`config.mk`:
```
export PLATFORM = ihp-sg13g2
export DESIGN_NAME = disp_sr_par
export DESIGN_NICKNAME = d
export VERILOG_FILES = /design/src/rtl/disp_sr_par.sv
export SDC_FILE = /design/constraint.sdc
export NUM_CORES = 1
export LEC_CHECK = 0
export BUFFER_PORTS_ARGS = -buffer_cell sg13g2_buf_2
export CORE_ASPECT_RATIO = 0.7
export CORE_MARGIN = 24
export CORE_UTILIZATION = 48
export DETAILED_ROUTE_END_ITERATION = 7
export PLACE_DENSITY = 0.67
export RECOVER_POWER = 100
export REMOVE_ABC_BUFFERS = 1
export SYNTH_ARGS = -nofsm -noshare
export SYNTH_HDL_FRONTEND = slang
export SYNTH_SLANG_ARGS = --single-unit
```
`constraint.sdc`:
```
create_clock -name clk -period 2.65 [get_ports clk]
set_input_delay 0.1325 -clock clk [delete_from_list [all_inputs] [get_ports clk]]
set_output_delay 0.1325 -clock clk [all_outputs]
set_load 0.01 [all_outputs]
```
`src/rtl/disp_sr_par.sv`:
```
// disp_sr_par: multi-chain serial display driver.
// Shifts a captured frame out on CHAINS parallel data lines that share one
// shift clock and one latch strobe. A frame can be started by the pps strobe,
// the ppms strobe or a change of the display data. A free-running PWM counter
// on the microsecond strobe drives the blanking output for brightness control.
module disp_sr_par #(
  parameter int CHAINS     = 2,
  parameter int WIDTH      = 128,
  parameter int HALF       = 4,
  parameter int LAT_CYCLES = 4,
  parameter int MSB_FIRST  = 1
) (
  input  logic                      clk,
  input  logic                      rst,
  input  logic                      tsc_1pps,
  input  logic                      tsc_1ppms,
  input  logic                      tsc_1ppus,
  input  logic [1:0]                upd_mode,
  input  logic [7:0]                brightness,
  input  logic [CHAINS*WIDTH-1:0]   disp_data,
  output logic                      disp_sclk,
  output logic                      disp_lat,
  output logic [CHAINS-1:0]         disp_sin,
  output logic                      disp_blank,
  output logic                      busy
);

  localparam int BW = $clog2(WIDTH + 1);
  localparam int HW = (HALF > 1) ? $clog2(HALF) : 1;
  localparam int LW = (LAT_CYCLES > 1) ? $clog2(LAT_CYCLES) : 1;

  typedef enum logic [2:0] {
    IDLE,
    LOAD,
    SHIFT_LO,
    SHIFT_HI,
    LATCH
  } state_t;

  state_t                    state;
  logic [CHAINS*WIDTH-1:0]   shadow;
  logic [CHAINS*WIDTH-1:0]   last_sent;
  logic                      pending;
  logic [HW-1:0]             half_cnt;
  logic [BW-1:0]             bit_cnt;
  logic [LW-1:0]             lat_cnt;
  logic [7:0]                pwm_cnt;
  logic                      trigger;

  // Serial bit k of every chain, honouring the shift order.
  function automatic logic [CHAINS-1:0] pick_bits(input logic [CHAINS*WIDTH-1:0] frame,
                                                  input logic [BW-1:0] k);
    logic [CHAINS-1:0] b;
    int idx;
    idx = (MSB_FIRST != 0) ? (WIDTH - 1 - int'(k)) : int'(k);
    for (int c = 0; c < CHAINS; c++) begin
      b[c] = frame[c*WIDTH + idx];
    end
    return b;
  endfunction

  // Frame request for the selected update mode; while a frame is running the
  // data-change compare is made against the frame being sent, so data that is
  // already on its way never queues a duplicate frame.
  always_comb begin
    trigger = 1'b0;
    case (upd_mode)
      2'd0:    trigger = tsc_1pps;
      2'd1:    trigger = tsc_1ppms;
      2'd2:    trigger = (disp_data != (busy ? shadow : last_sent));
      default: trigger = 1'b0;
    endcase
  end

  // Frame sequencer: capture, shift every bit with a symmetric sclk, latch.
  always_ff @(posedge clk) begin
    if (rst) begin
      state     <= IDLE;
      disp_sclk <= 1'b0;
      disp_lat  <= 1'b0;
      disp_sin  <= '0;
      busy      <= 1'b0;
      pending   <= 1'b0;
      shadow    <= '0;
      last_sent <= '0;
      half_cnt  <= '0;
      bit_cnt   <= '0;
      lat_cnt   <= '0;
    end else begin
      if (state != IDLE) begin
        if (upd_mode == 2'd3) begin
          pending <= 1'b0;
        end else if (trigger) begin
          pending <= 1'b1;
        end
      end
      case (state)
        IDLE: begin
          disp_sclk <= 1'b0;
          disp_lat  <= 1'b0;
          if (upd_mode == 2'd3) begin
            pending <= 1'b0;
          end else if (trigger || pending) begin
            state   <= LOAD;
            busy    <= 1'b1;
            pending <= 1'b0;
            shadow  <= disp_data;
          end
        end
        LOAD: begin
          state    <= SHIFT_LO;
          half_cnt <= '0;
          bit_cnt  <= '0;
          disp_sin <= pick_bits(shadow, '0);
        end
        SHIFT_LO: begin
          if (half_cnt == HW'(HALF - 1)) begin
            state     <= SHIFT_HI;
            disp_sclk <= 1'b1;
            half_cnt  <= '0;
          end else begin
            half_cnt <= half_cnt + HW'(1);
          end
        end
        SHIFT_HI: begin
          if (half_cnt == HW'(HALF - 1)) begin
            half_cnt  <= '0;
            disp_sclk <= 1'b0;
            bit_cnt   <= bit_cnt + BW'(1);
            if (bit_cnt == BW'(WIDTH - 1)) begin
              state    <= LATCH;
              disp_lat <= 1'b1;
              lat_cnt  <= '0;
            end else begin
              state    <= SHIFT_LO;
              disp_sin <= pick_bits(shadow, bit_cnt + BW'(1));
            end
          end else begin
            half_cnt <= half_cnt + HW'(1);
          end
        end
        LATCH: begin
          if (lat_cnt == LW'(LAT_CYCLES - 1)) begin
            state     <= IDLE;
            disp_lat  <= 1'b0;
            busy      <= 1'b0;
            last_sent <= shadow;
          end else begin
            lat_cnt <= lat_cnt + LW'(1);
          end
        end
        default: begin
          state     <= IDLE;
          disp_sclk <= 1'b0;
          disp_lat  <= 1'b0;
          busy      <= 1'b0;
        end
      endcase
    end
  end

  // Brightness PWM: counter advances on the microsecond strobe, blank while
  // the counter is at or above the brightness setting.
  always_ff @(posedge clk) begin
    if (rst) begin
      pwm_cnt    <= 8'd0;
      disp_blank <= 1'b1;
    end else begin
      if (tsc_1ppus) begin
        pwm_cnt <= pwm_cnt + 8'd1;
      end
      disp_blank <= (pwm_cnt >= brightness);
    end
  end

endmodule

```
==> results.yml, run 1 <==
layout:
  layout_common_cells: "551 x nand2_1, 542 x tiehi, 541 x dfrbpq_1, 535 x mux2_1, 481 x nor2b_1"
  antenna-diode-count: 0
  syn_to_final_growth_pct: 20.1
  regArea_sq_um: 26600
  stdcell_area_sq_um: 73500
  nNetsFinal: 4848
  fin_util_pct: 58.5
  final_common_cell: "nand2_1"
  multi_input_area_sq_um: 30300
  drive_gt1_share_pct: 11.1
  fill_cells: 6654
clock_tree:
  cts_tree: "done"
  clock-sinks: 542
  cts_root_buf: "buf_16"
  clock_latency_ns: 0.34
  clkTransAtPathRegs_ns: 0.03
  cts_buffer_depth: 3
  cts_buffers: 85
  htreeDepth: 4
outcome:
  outcome: "complete, but fails checks"
  violations: "fanout limit"
floorplanning:
  die_y_um: 347
  io_pins: 277
  initial_core_util_pct: 48.7
  nWellTaps: 0
  rows: 78
  die_area_sq_um: 165000
  die_w_um: 475
  coreArea_sq_um: 126000
placement:
  port_buffers: 276
  dpl.hpwl_um: 128000
  place.gp.congestion: 0.505
  dpl_cell_area_sq_um: 67700
sta:
  slew_viol_final: 0
  maxSlewHeadroom_pct: 78.6
  finalHoldViolations: 0
  min_period_ns: 2.64
  max_freq_ghz: 0.379
  fin_tns_setup_ns: 0
  skew_ns: 0.0103
  drv_fanout: 1
  min_period_over_period_pct: 99.6
  rsz0062_at_grt: "true"
  worst_pin_slew_ns: 0.536
  setup_viol: 0
power_and_ir_drop:
  p_sw_share_pct: 18.8
  p_sw_mw: 4.34
  p_comb_share_pct: 13.0
  p_total_mw: 23.1
  seq_power_share_pct: 52.3
  power_leakage_nw: 3700
  intPower_mw: 18.7
  powerDensity_nw_per_um2: 314
  p_clk_share_pct: 34.7
  peakVddDrop_mv: 18.1
drt:
  wire_per_inst_um: 33.8
  drt_iter0_markers: 1679
  route.vias.total: 26900
  first_pass_iters: 5
  via_per_inst: 5.86
  ant_nets: 0
  drcViolationCount: 0
  wirelength_um: 155000
global_route:
  grt_pass1_vias: 27800
  grt_overflow: 0
  grt_pass1_wl_um: 221000
  antenna_found_initial: 0
  grt_usage_pct: 11.9
  grt_max_degree: 17
synthesis:
  yosysWarnings: 1
  syn-cell-area_sq_um: 61200
  ys_seq_area_share_pct: 43.4
  synth.distinct_cells: 34
  synth.avg_cell_area_sq_um: 17.5
  ys_ff_latch: 542
  syn_inst: 3493
critical_path:
  critPathMaxFanout: 8
  arrival_ns: 2.85
  criticalPathCategory: "flip-flop to flip-flop"
  critPathCaptureType: "flip-flop"
  start_kind: "flip-flop"
  required_ns: 2.86
worst_hold_path:
  hp-class: "primary input to flip-flop"
job:
  drv_cap: 0
cell type report:
| class | count | share of cell area (%) |
|---|---|---|
| inverter | 88 | 0.652 |
| clock buffer | 97 | 5.99 |
| timing repair buffer | 727 | 10.6 |
| sequential | 542 | 36.1 |
| clock inverter | 1 | 0.00988 |
| multi-input combinational | 2591 | 41.3 |
| tie | 542 | 5.35 |
critical path: stages (launching register included):
cell and delay, ns:
dfrbpq_2 0.23, buf_8 0.12, buf_8 0.09, buf_2 0.12, mux2_1 0.19, xnor2_1 0.14
nand4_1 0.21, nor4_2 0.20, buf_1 0.12, nand4_1 0.14, buf_4 0.13, nor4_2 0.11
a21oi_2 0.09, and2_2 0.18, buf_16 0.12, buf_4 0.10, buf_8 0.09, mux2_1 0.13
cell families after synthesis:
| family | share of synthesized area [%] |
|---|---|
| AO/OA/AOI/OAI | 6.77 |
| XOR/XNOR | 4.91 |
| buffers and inverters | 7.12 |
| flip-flops | 43.4 |
| multiplexers | 18.7 |
| other | 0.0119 |
| AND/OR/NAND/NOR | 19.1 |
cells in the mapped netlist (all sizes together):
cell    instances  share of area, %
nand3b          8              0.17
nor4           32              0.77
nand3          24              0.36
nor2          118               1.4
nand2b         29              0.43
inv            88              0.78
a221oi         24              0.57
dfrbpq        542                43
or4             4             0.095
o21ai          50              0.74
and3            5              0.10
mux2          535                16
nand2         551               6.5
tiehi           1             0.012
a21oi         290               4.3
nand4          61               1.1
nor3           18              0.27
xnor2         176               4.2
and2           18              0.27
nor2b         481               7.1
a22oi          47              0.83
buf           271               6.3
a21o           15              0.31
and4            7              0.17
mux4           45               2.8
or2            22              0.33
xor2           31              0.74
flip-flops by register name, summed over array words and instances (netlist names), 2 cells and up:
signal     flops
disp_sin       2
shadow       256
lat_cnt        2
pwm_cnt        8
bit_cnt        8
state          3
last_sent    256
half_cnt       2
what timing repair did:
| item | in CTS | in global routing |
|---|---|---|
| endpoints found under the hold margin | 3 | 0 |
| pin swaps | 9 | 16 |
| setup endpoints to repair | 255 | 255 |
| hold buffers | 2 | 0 |
| gates resized for setup | 15 | 81 |
| setup buffers | 3 | 22 |
path summary, 6_finish.rpt:
kind	from	to	slack (ns)	cells after the start
hold / removal	disp_data[194]	shadow[194]	0.07	3
setup / recovery	busy	shadow[245]	0.01	17
setup reg to reg	busy	shadow[245]	0.01	17
hold reg to reg	last_sent[58]	last_sent[58]	0.29	2
metrics by stage:
step / worst slack (ns) / std cells / hold WS (ns)
5_1_grt: -0.0729 / 4588 / 0.0171
3_5_place_dp: -0.201 / 4465 / 0.289
4_1_cts: -0.00734 / 4567 / 0.00287
2_1_floorplan: -8.12 / 3763 / 0.185
6_report: 0.00974 / 4588 / 0.0704
3_3_place_gp: -0.177 / 4465 / 0.285
power groups by stage:
stage / combinational [mW] / sequential [mW] / clock (mW)
final: 3.00 / 12.1 / 8.00
after global routing: 3.18 / 12.1 / 8.31
after CTS: 2.71 / 12.1 / 8.00
after detailed placement: 2.67 / 12.1 / 0
after global placement: 2.65 / 12.1 / 0
after floorplan: 2.44 / 12.0 / 0
layer usage:
metal / global-route usage [%] / part of all wire (%) / vias up / wire, um
Metal1: - / - / 13900 / -
Metal4: 0.190 / 2.8 / 6 / 4320
Metal2: 26.7 / 49 / 12400 / 76400
Metal5: 0 / 0.034 / - / 52
Metal3: 21.0 / 48 / 556 / 74500
(Power assumes the default switching activity.)
==> run 2: changes to the inputs <==
--- a/config.mk
+++ b/config.mk
@@ -7,12 +7,12 @@
 export LEC_CHECK = 0
 export BUFFER_PORTS_ARGS = -buffer_cell sg13g2_buf_2
 export CORE_ASPECT_RATIO = 0.7
-export CORE_MARGIN = 24
 export CORE_UTILIZATION = 48
 export DETAILED_ROUTE_END_ITERATION = 7
 export PLACE_DENSITY = 0.67
 export RECOVER_POWER = 100
 export REMOVE_ABC_BUFFERS = 1
+export SKIP_CTS_REPAIR_TIMING = 1
 export SYNTH_ARGS = -nofsm -noshare
 export SYNTH_HDL_FRONTEND = slang
 export SYNTH_SLANG_ARGS = --single-unit
==> run 2 against run 1 <==
Against the previous run: the flow finishes with violations (fanout limit, setup timing); power shrank 1.1%; clock power is essentially flat; core utilization shrank 0.89 points; sequential share of layout area grew 0.56 points; worst hold slack lost 0.017 ns; highest routed layer unchanged; die area shrank 6.4%; largest power group unchanged; wire length shrank 1.4%.
==> results.yml, run 2 (synthesized netlist as in run 1, its figures left out) <==
critical_path:
  critical_path.most_common_cell: "buf_8"
  required_ns: 2.87
  r2r_end: "shadow[134]"
  critPathMaxStageDelay_ns: 0.22
  path_buf_inv: 8
  slowest_stage: "dfrbpq_2"
  critPathCaptureType: "flip-flop"
  rrSetupSlack_ns: -0.02
  criticalPathCategory: "flip-flop to flip-flop"
  r2r_start: "busy"
  critical_path.cell_chain: "buf_8 > buf_8 > buf_4 > buf_8 > mux2_1 > xnor2_1 > nand4_1 > nor4_2 > nand4_1 > buf_4 > nor4_2 > a21oi_2 > and2_2 > buf_8 > buf_4 > buf_8 > mux2_1"
  arrival_ns: 2.89
  crit_family: "simple AND/OR/NAND/NOR gates"
  start_kind: "flip-flop"
  worstRegToRegCells: 17
  critPathMaxFanout: 8
sta:
  worst_pin_slew_ns: 0.569
  layout_setup_ws_ns: -0.0214
  min_period_ns: 2.67
  min_period_over_period_pct: 101
  drv_fanout: 1
  slew_viol_final: 0
  fin_tns_setup_ns: -0.238
  max_freq_ghz: 0.374
  skew_ns: 0.0154
  rsz0062_at_grt: "true"
  finalHoldViolations: 0
  maxSlewHeadroom_pct: 77.3
  setup_viol: 39
worst_hold_path:
  hold_start: "brightness[7]"
  hp-class: "primary input to flip-flop"
  whs_endpoint: "disp_blank"
  hold_depth: 3
layout:
  fill_cells: 6783
  antenna-diode-count: 0
  layout_common_cells: "551 x nand2_1, 542 x tiehi, 541 x dfrbpq_1, 535 x mux2_1, 480 x nor2b_1"
  nNetsFinal: 4822
  final_common_cell: "nand2_1"
  drive_gt1_share_pct: 10.6
  instances_no_fill: 4562
  fin_util_pct: 57.6
  syn_to_final_growth_pct: 18.3
  reg.largest.list: "last_sent x256, shadow x256"
global_route:
  grt_max_degree: 17
  grt_usage_pct: 12.6
  antenna_found_initial: 0
  grt_pass1_wl_um: 220000
  grt_pass1_vias: 27900
  grt_overflow: 0
floorplanning:
  coreArea_sq_um: 126000
  initial_core_util_pct: 48.7
  die_area_sq_um: 154000
  nWellTaps: 0
  die_y_um: 334
  rows: 78
  io_pins: 277
  die_w_um: 462
clock_tree:
  clkTransAtPathRegs_ns: 0.03
  clock-sinks: 542
  cts_buffer_depth: 3
  cts_buffers: 85
  clock_latency_ns: 0.34
  htreeDepth: 4
  cts_root_buf: "buf_16"
  cts_tree: "done"
drt:
  drt_iter0_markers: 1495
  wire_per_inst_um: 33.6
  via_per_inst: 5.90
  route.vias.total: 26900
  drcViolationCount: 0
  first_pass_iters: 5
  wirelength_um: 153000
  ant_nets: 0
power_and_ir_drop:
  seq_power_share_pct: 52.8
  peakVddDrop_mv: 8.58
  power_leakage_nw: 3730
  p_sw_share_pct: 18.8
  p_clk_share_pct: 35.1
  p_sw_mw: 4.30
  powerDensity_nw_per_um2: 315
  p_comb_share_pct: 12.1
  intPower_mw: 18.5
placement:
  port_buffers: 276
  place.gp.congestion: 0.530
  dpl.hpwl_um: 126000
  dp.cells: 4459
job:
  drv_cap: 0
outcome:
  violations: "fanout limit, setup timing"
  outcome: "complete, but fails checks"
==> run 2: cell types whose count changed in the layout (fill, tap and decap cells not counted), moves of 2 or more <==
cell | previous run | this run
nor4_1 | 15 | 17
buf_2 | 307 | 302
buf_1 | 335 | 331
buf_8 | 26 | 40
buf_4 | 22 | 19
buf_16 | 132 | 103
nor4_2 | 17 | 15
==> run 2: how the worst max path moves through the flow <==
stage / end / start / depth (start not counted) / slack (ns)
floorplan: last_sent[0] / state[2] / 4 / -8.12
finish: shadow[134] / busy / 17 / -0.02
detailed placement: shadow[208] / busy / 15 / -0.14
global route: shadow[197] / busy / 17 / -0.12
CTS: shadow[122] / busy / 15 / -0.16
global placement: shadow[209] / busy / 15 / -0.17
==> run 2: worst reg2reg max path, delay by kind of cell, from the launching register on <==
family                    cells  stage delay [ns]
AOI/OAI and AO/OA             1             0.11
xor gates and xnor gates      1             0.09
DFF                           1             0.22
muxes                         2             0.31
buffers and inverters         8             0.92
and+or+nand+nor               5             0.90
==> run 2: layout make-up <==
| cell class | instances | area, sq um | area share [%] |
|---|---|---|---|
| multi-input combinational | 2591 | 30300 | 41.9 |
| clock inverter | 1 | 7.26 | 0.0100 |
| tie | 542 | 3930 | 5.44 |
| inverter | 88 | 479 | 0.662 |
| timing repair buffer | 701 | 6680 | 9.23 |
| clock buffer | 97 | 4400 | 6.08 |
| sequential | 542 | 26600 | 36.7 |
==> run 2: stage by stage <==
stage / instance area [sq um] / setup slack [ns] / hold WS [ns] / power [mW]
after floorplan: 61200 / -8.12 / 0.185 / 14.4
after global placement: 67800 / -0.174 / 0.285 / 14.8
after detailed placement: 67800 / -0.142 / 0.289 / 14.8
after CTS: 72200 / -0.159 / -0.0644 / 22.7
after global routing: 72400 / -0.121 / 0.00313 / 23.4
final: 72400 / -0.0214 / 0.0538 / 22.8
==> run 2: metal layers <==
| metal | up-vias | track usage, % | routed length [um] |
|---|---|---|---|
| Metal1 | 13900 | - | - |
| Metal5 | - | 0.247 | 994 |
| Metal4 | 32 | 0.390 | 5440 |
| Metal3 | 680 | 22.2 | 73500 |
| Metal2 | 12300 | 28.1 | 73200 |
==> run 2: power by group through the flow <==
stage	sequential, mW	clock (mW)	combinational [mW]
final	12.1	8.02	2.75
after floorplan	12.0	0	2.44
after CTS	12.0	8.02	2.68
after global routing	12.1	8.33	2.93
after detailed placement	12.1	0	2.67
after global placement	12.1	0	2.65
==> run 3: changes to the inputs <==
--- a/config.mk
+++ b/config.mk
@@ -5,6 +5,7 @@
 export SDC_FILE = /design/constraint.sdc
 export NUM_CORES = 1
 export LEC_CHECK = 0
+export ABC_AREA = 1
 export BUFFER_PORTS_ARGS = -buffer_cell sg13g2_buf_2
 export CORE_ASPECT_RATIO = 0.7
 export CORE_UTILIZATION = 48
==> run 3 against run 2 <==
Against the previous run: the run ends with fanout limit unresolved; final cell count increased by 24%; critical path type unchanged; wire length increased by 6.7%; via count increased by 21%; critical endpoint is now shadow[20].
==> results.yml, run 3 <==
outcome:
  outcome: "complete, but fails checks"
  violations: "fanout limit"
sta:
  rsz0062_at_grt: "true"
  min_period_ns: 2.62
  drv_fanout: 1
  finalHoldViolations: 0
  slew_viol_final: 0
  skew_ns: 0.0137
  max_freq_ghz: 0.382
  setup_viol: 0
  worst_pin_slew_ns: 0.402
  worst_hold_slack_ns: 0.0365
  maxSlewHeadroom_pct: 84.0
  fin_tns_setup_ns: 0
  min_period_over_period_pct: 98.8
global_route:
  grt_pass1_wl_um: 235000
  grt_max_degree: 17
  antenna_found_initial: 0
  grt_usage_pct: 13.1
  grt_pass1_vias: 31600
  grt_overflow: 0
clock_tree:
  clock_latency_ns: 0.35
  clock-sinks: 542
  cts_tree: "done"
  htreeDepth: 4
  cts_root_buf: "buf_16"
  cts_buffers: 85
  cts_buffer_depth: 3
  clkTransAtPathRegs_ns: 0.03
drt:
  wire_per_inst_um: 28.8
  route.vias.total: 32500
  drt_iter0_markers: 2145
  first_pass_iters: 6
  wirelength_um: 163000
  drcViolationCount: 0
  ant_nets: 0
  via_per_inst: 5.72
power_and_ir_drop:
  p_total_mw: 30.2
  power_leakage_nw: 3650
  seq_power_share_pct: 47.3
  intPower_mw: 22.1
  p_clk_share_pct: 26.6
  peakVddDrop_mv: 19.7
  p_sw_share_pct: 26.8
  powerDensity_nw_per_um2: 389
  p_sw_mw: 8.10
  p_comb_share_pct: 26.1
floorplanning:
  die_w_um: 465
  nWellTaps: 0
  coreArea_sq_um: 128000
  io_pins: 277
  rows: 79
  initial_core_util_pct: 48.4
  die_y_um: 336
  die_area_sq_um: 156000
layout:
  stdcell_area_sq_um: 77600
  syn_to_final_growth_pct: 24.9
  antenna-diode-count: 0
  fill_cells: 6988
  layout_common_cells: "790 x nand2_1, 635 x o21ai_1, 591 x inv_1, 542 x tiehi, 541 x dfrbpq_1"
  reg.largest.list: "last_sent x256, shadow x256"
  drive_gt1_share_pct: 17.0
  final_common_cell: "nand2_1"
  fin_util_pct: 60.5
  nNetsFinal: 5934
critical_path:
  critPathMaxFanout: 8
  arrival_ns: 2.83
  critPathCaptureType: "flip-flop"
  required_ns: 2.86
  criticalPathCategory: "flip-flop to flip-flop"
  start_kind: "flip-flop"
synthesis:
  synth.distinct_cells: 35
  ys_ff_latch: 542
  synth_area_leaders: "dfrbpq_1 43%, nand2_1 9.3%, o21ai_1 9.3%"
  synth_top_area_share_pct: 42.7
  syn-cell-area_sq_um: 62100
  synth-main-ff-cell: "dfrbpq_1"
  ys_seq_area_share_pct: 42.7
  synth.avg_cell_area_sq_um: 14.4
  synth_top_area_cell: "dfrbpq_1"
  synth_most_common_cell: "nand2_1"
  syn_inst: 4316
  yosysWarnings: 1
  yosys-top-cells-count: "800 x nand2_1, 635 x o21ai_1, 590 x inv_1"
job:
  drv_cap: 0
placement:
  port_buffers: 276
  dpl.hpwl_um: 133000
  dpl_cell_area_sq_um: 68800
  place.gp.congestion: 0.536
worst_hold_path:
  hp-class: "primary input to flip-flop"
[run 3: final timing paths]
kind	from	end	slack, ns	cells past startpoint
max	busy	shadow[20]	0.03	24
min reg2reg	last_sent[192]	last_sent[192]	0.28	2
min	disp_data[160]	shadow[160]	0.04	3
max reg2reg	busy	shadow[20]	0.03	24
[run 3: cell type report]
class	count	area [sq um]	area share [%]
Inverter	593	3260	4.20
Clock buffer	97	4400	5.67
Tie cell	542	3930	5.07
Multi-Input combinational cell	2896	27100	34.9
Clock inverter	1	7.26	0.00935
Sequential cell	542	26600	34.2
Timing Repair Buffer	1003	12300	15.9
[run 3: worst max-delay path: stages (launching register included)]
cell and delay, ns:
dfrbpq_2 0.19, buf_8 0.10, buf_8 0.10, buf_8 0.09, buf_1 0.12, nand2_1 0.08
o21ai_1 0.08, xnor2_1 0.16, nand2_1 0.12, nor2_2 0.10, nand2_1 0.07, buf_2 0.13
nor2_1 0.10, nand2_2 0.07, nor2_2 0.09, nand3_1 0.10, nand2_1 0.05, nand2_2 0.07
nand3_1 0.10, buf_8 0.15, buf_16 0.09, buf_8 0.08, buf_8 0.08, o21ai_1 0.09
a21oi_2 0.08
[run 3: per-stage QoR]
stage               setup WS (ns)  std cells
finish                     0.0321       5674
global route               -0.162       5674
CTS                        -0.420       5471
detailed placement         -0.418       5373
global placement          -0.0842       5370
floorplan                  -18.52       4573
[run 3: routing by layer]
metal,global-route usage (%),vias up,share of wire [%],wire length [um]
Metal2,29.7,14800,48,77800
Metal4,0.537,27,5.0,8250
Metal1,-,16600,-,-
Metal3,22.7,1022,47,76600
Metal5,0.168,-,0.45,742
[run 3: cells by family (layout without fill, tap and decap cells)]
family / after synthesis / after routing / synth area share [%]
simple gates: 1453 / 1453 / 18.8
compound gates: 1332 / 1332 / 22.1
buf+inv: 877 / 1694 / 13.8
flops: 542 / 542 / 42.7
xor+xnor: 111 / 111 / 2.59
other cells: 1 / 542 / 0.0117
[run 3: power groups by stage]
stage	Combinational (mW)	Sequential, mW	Clock (mW)
floorplan	2.15	12.0	0
global placement	6.58	14.3	0
detailed placement	6.71	14.4	0
CTS	6.75	14.3	8.04
global route	8.46	14.4	8.36
finish	7.87	14.3	8.02
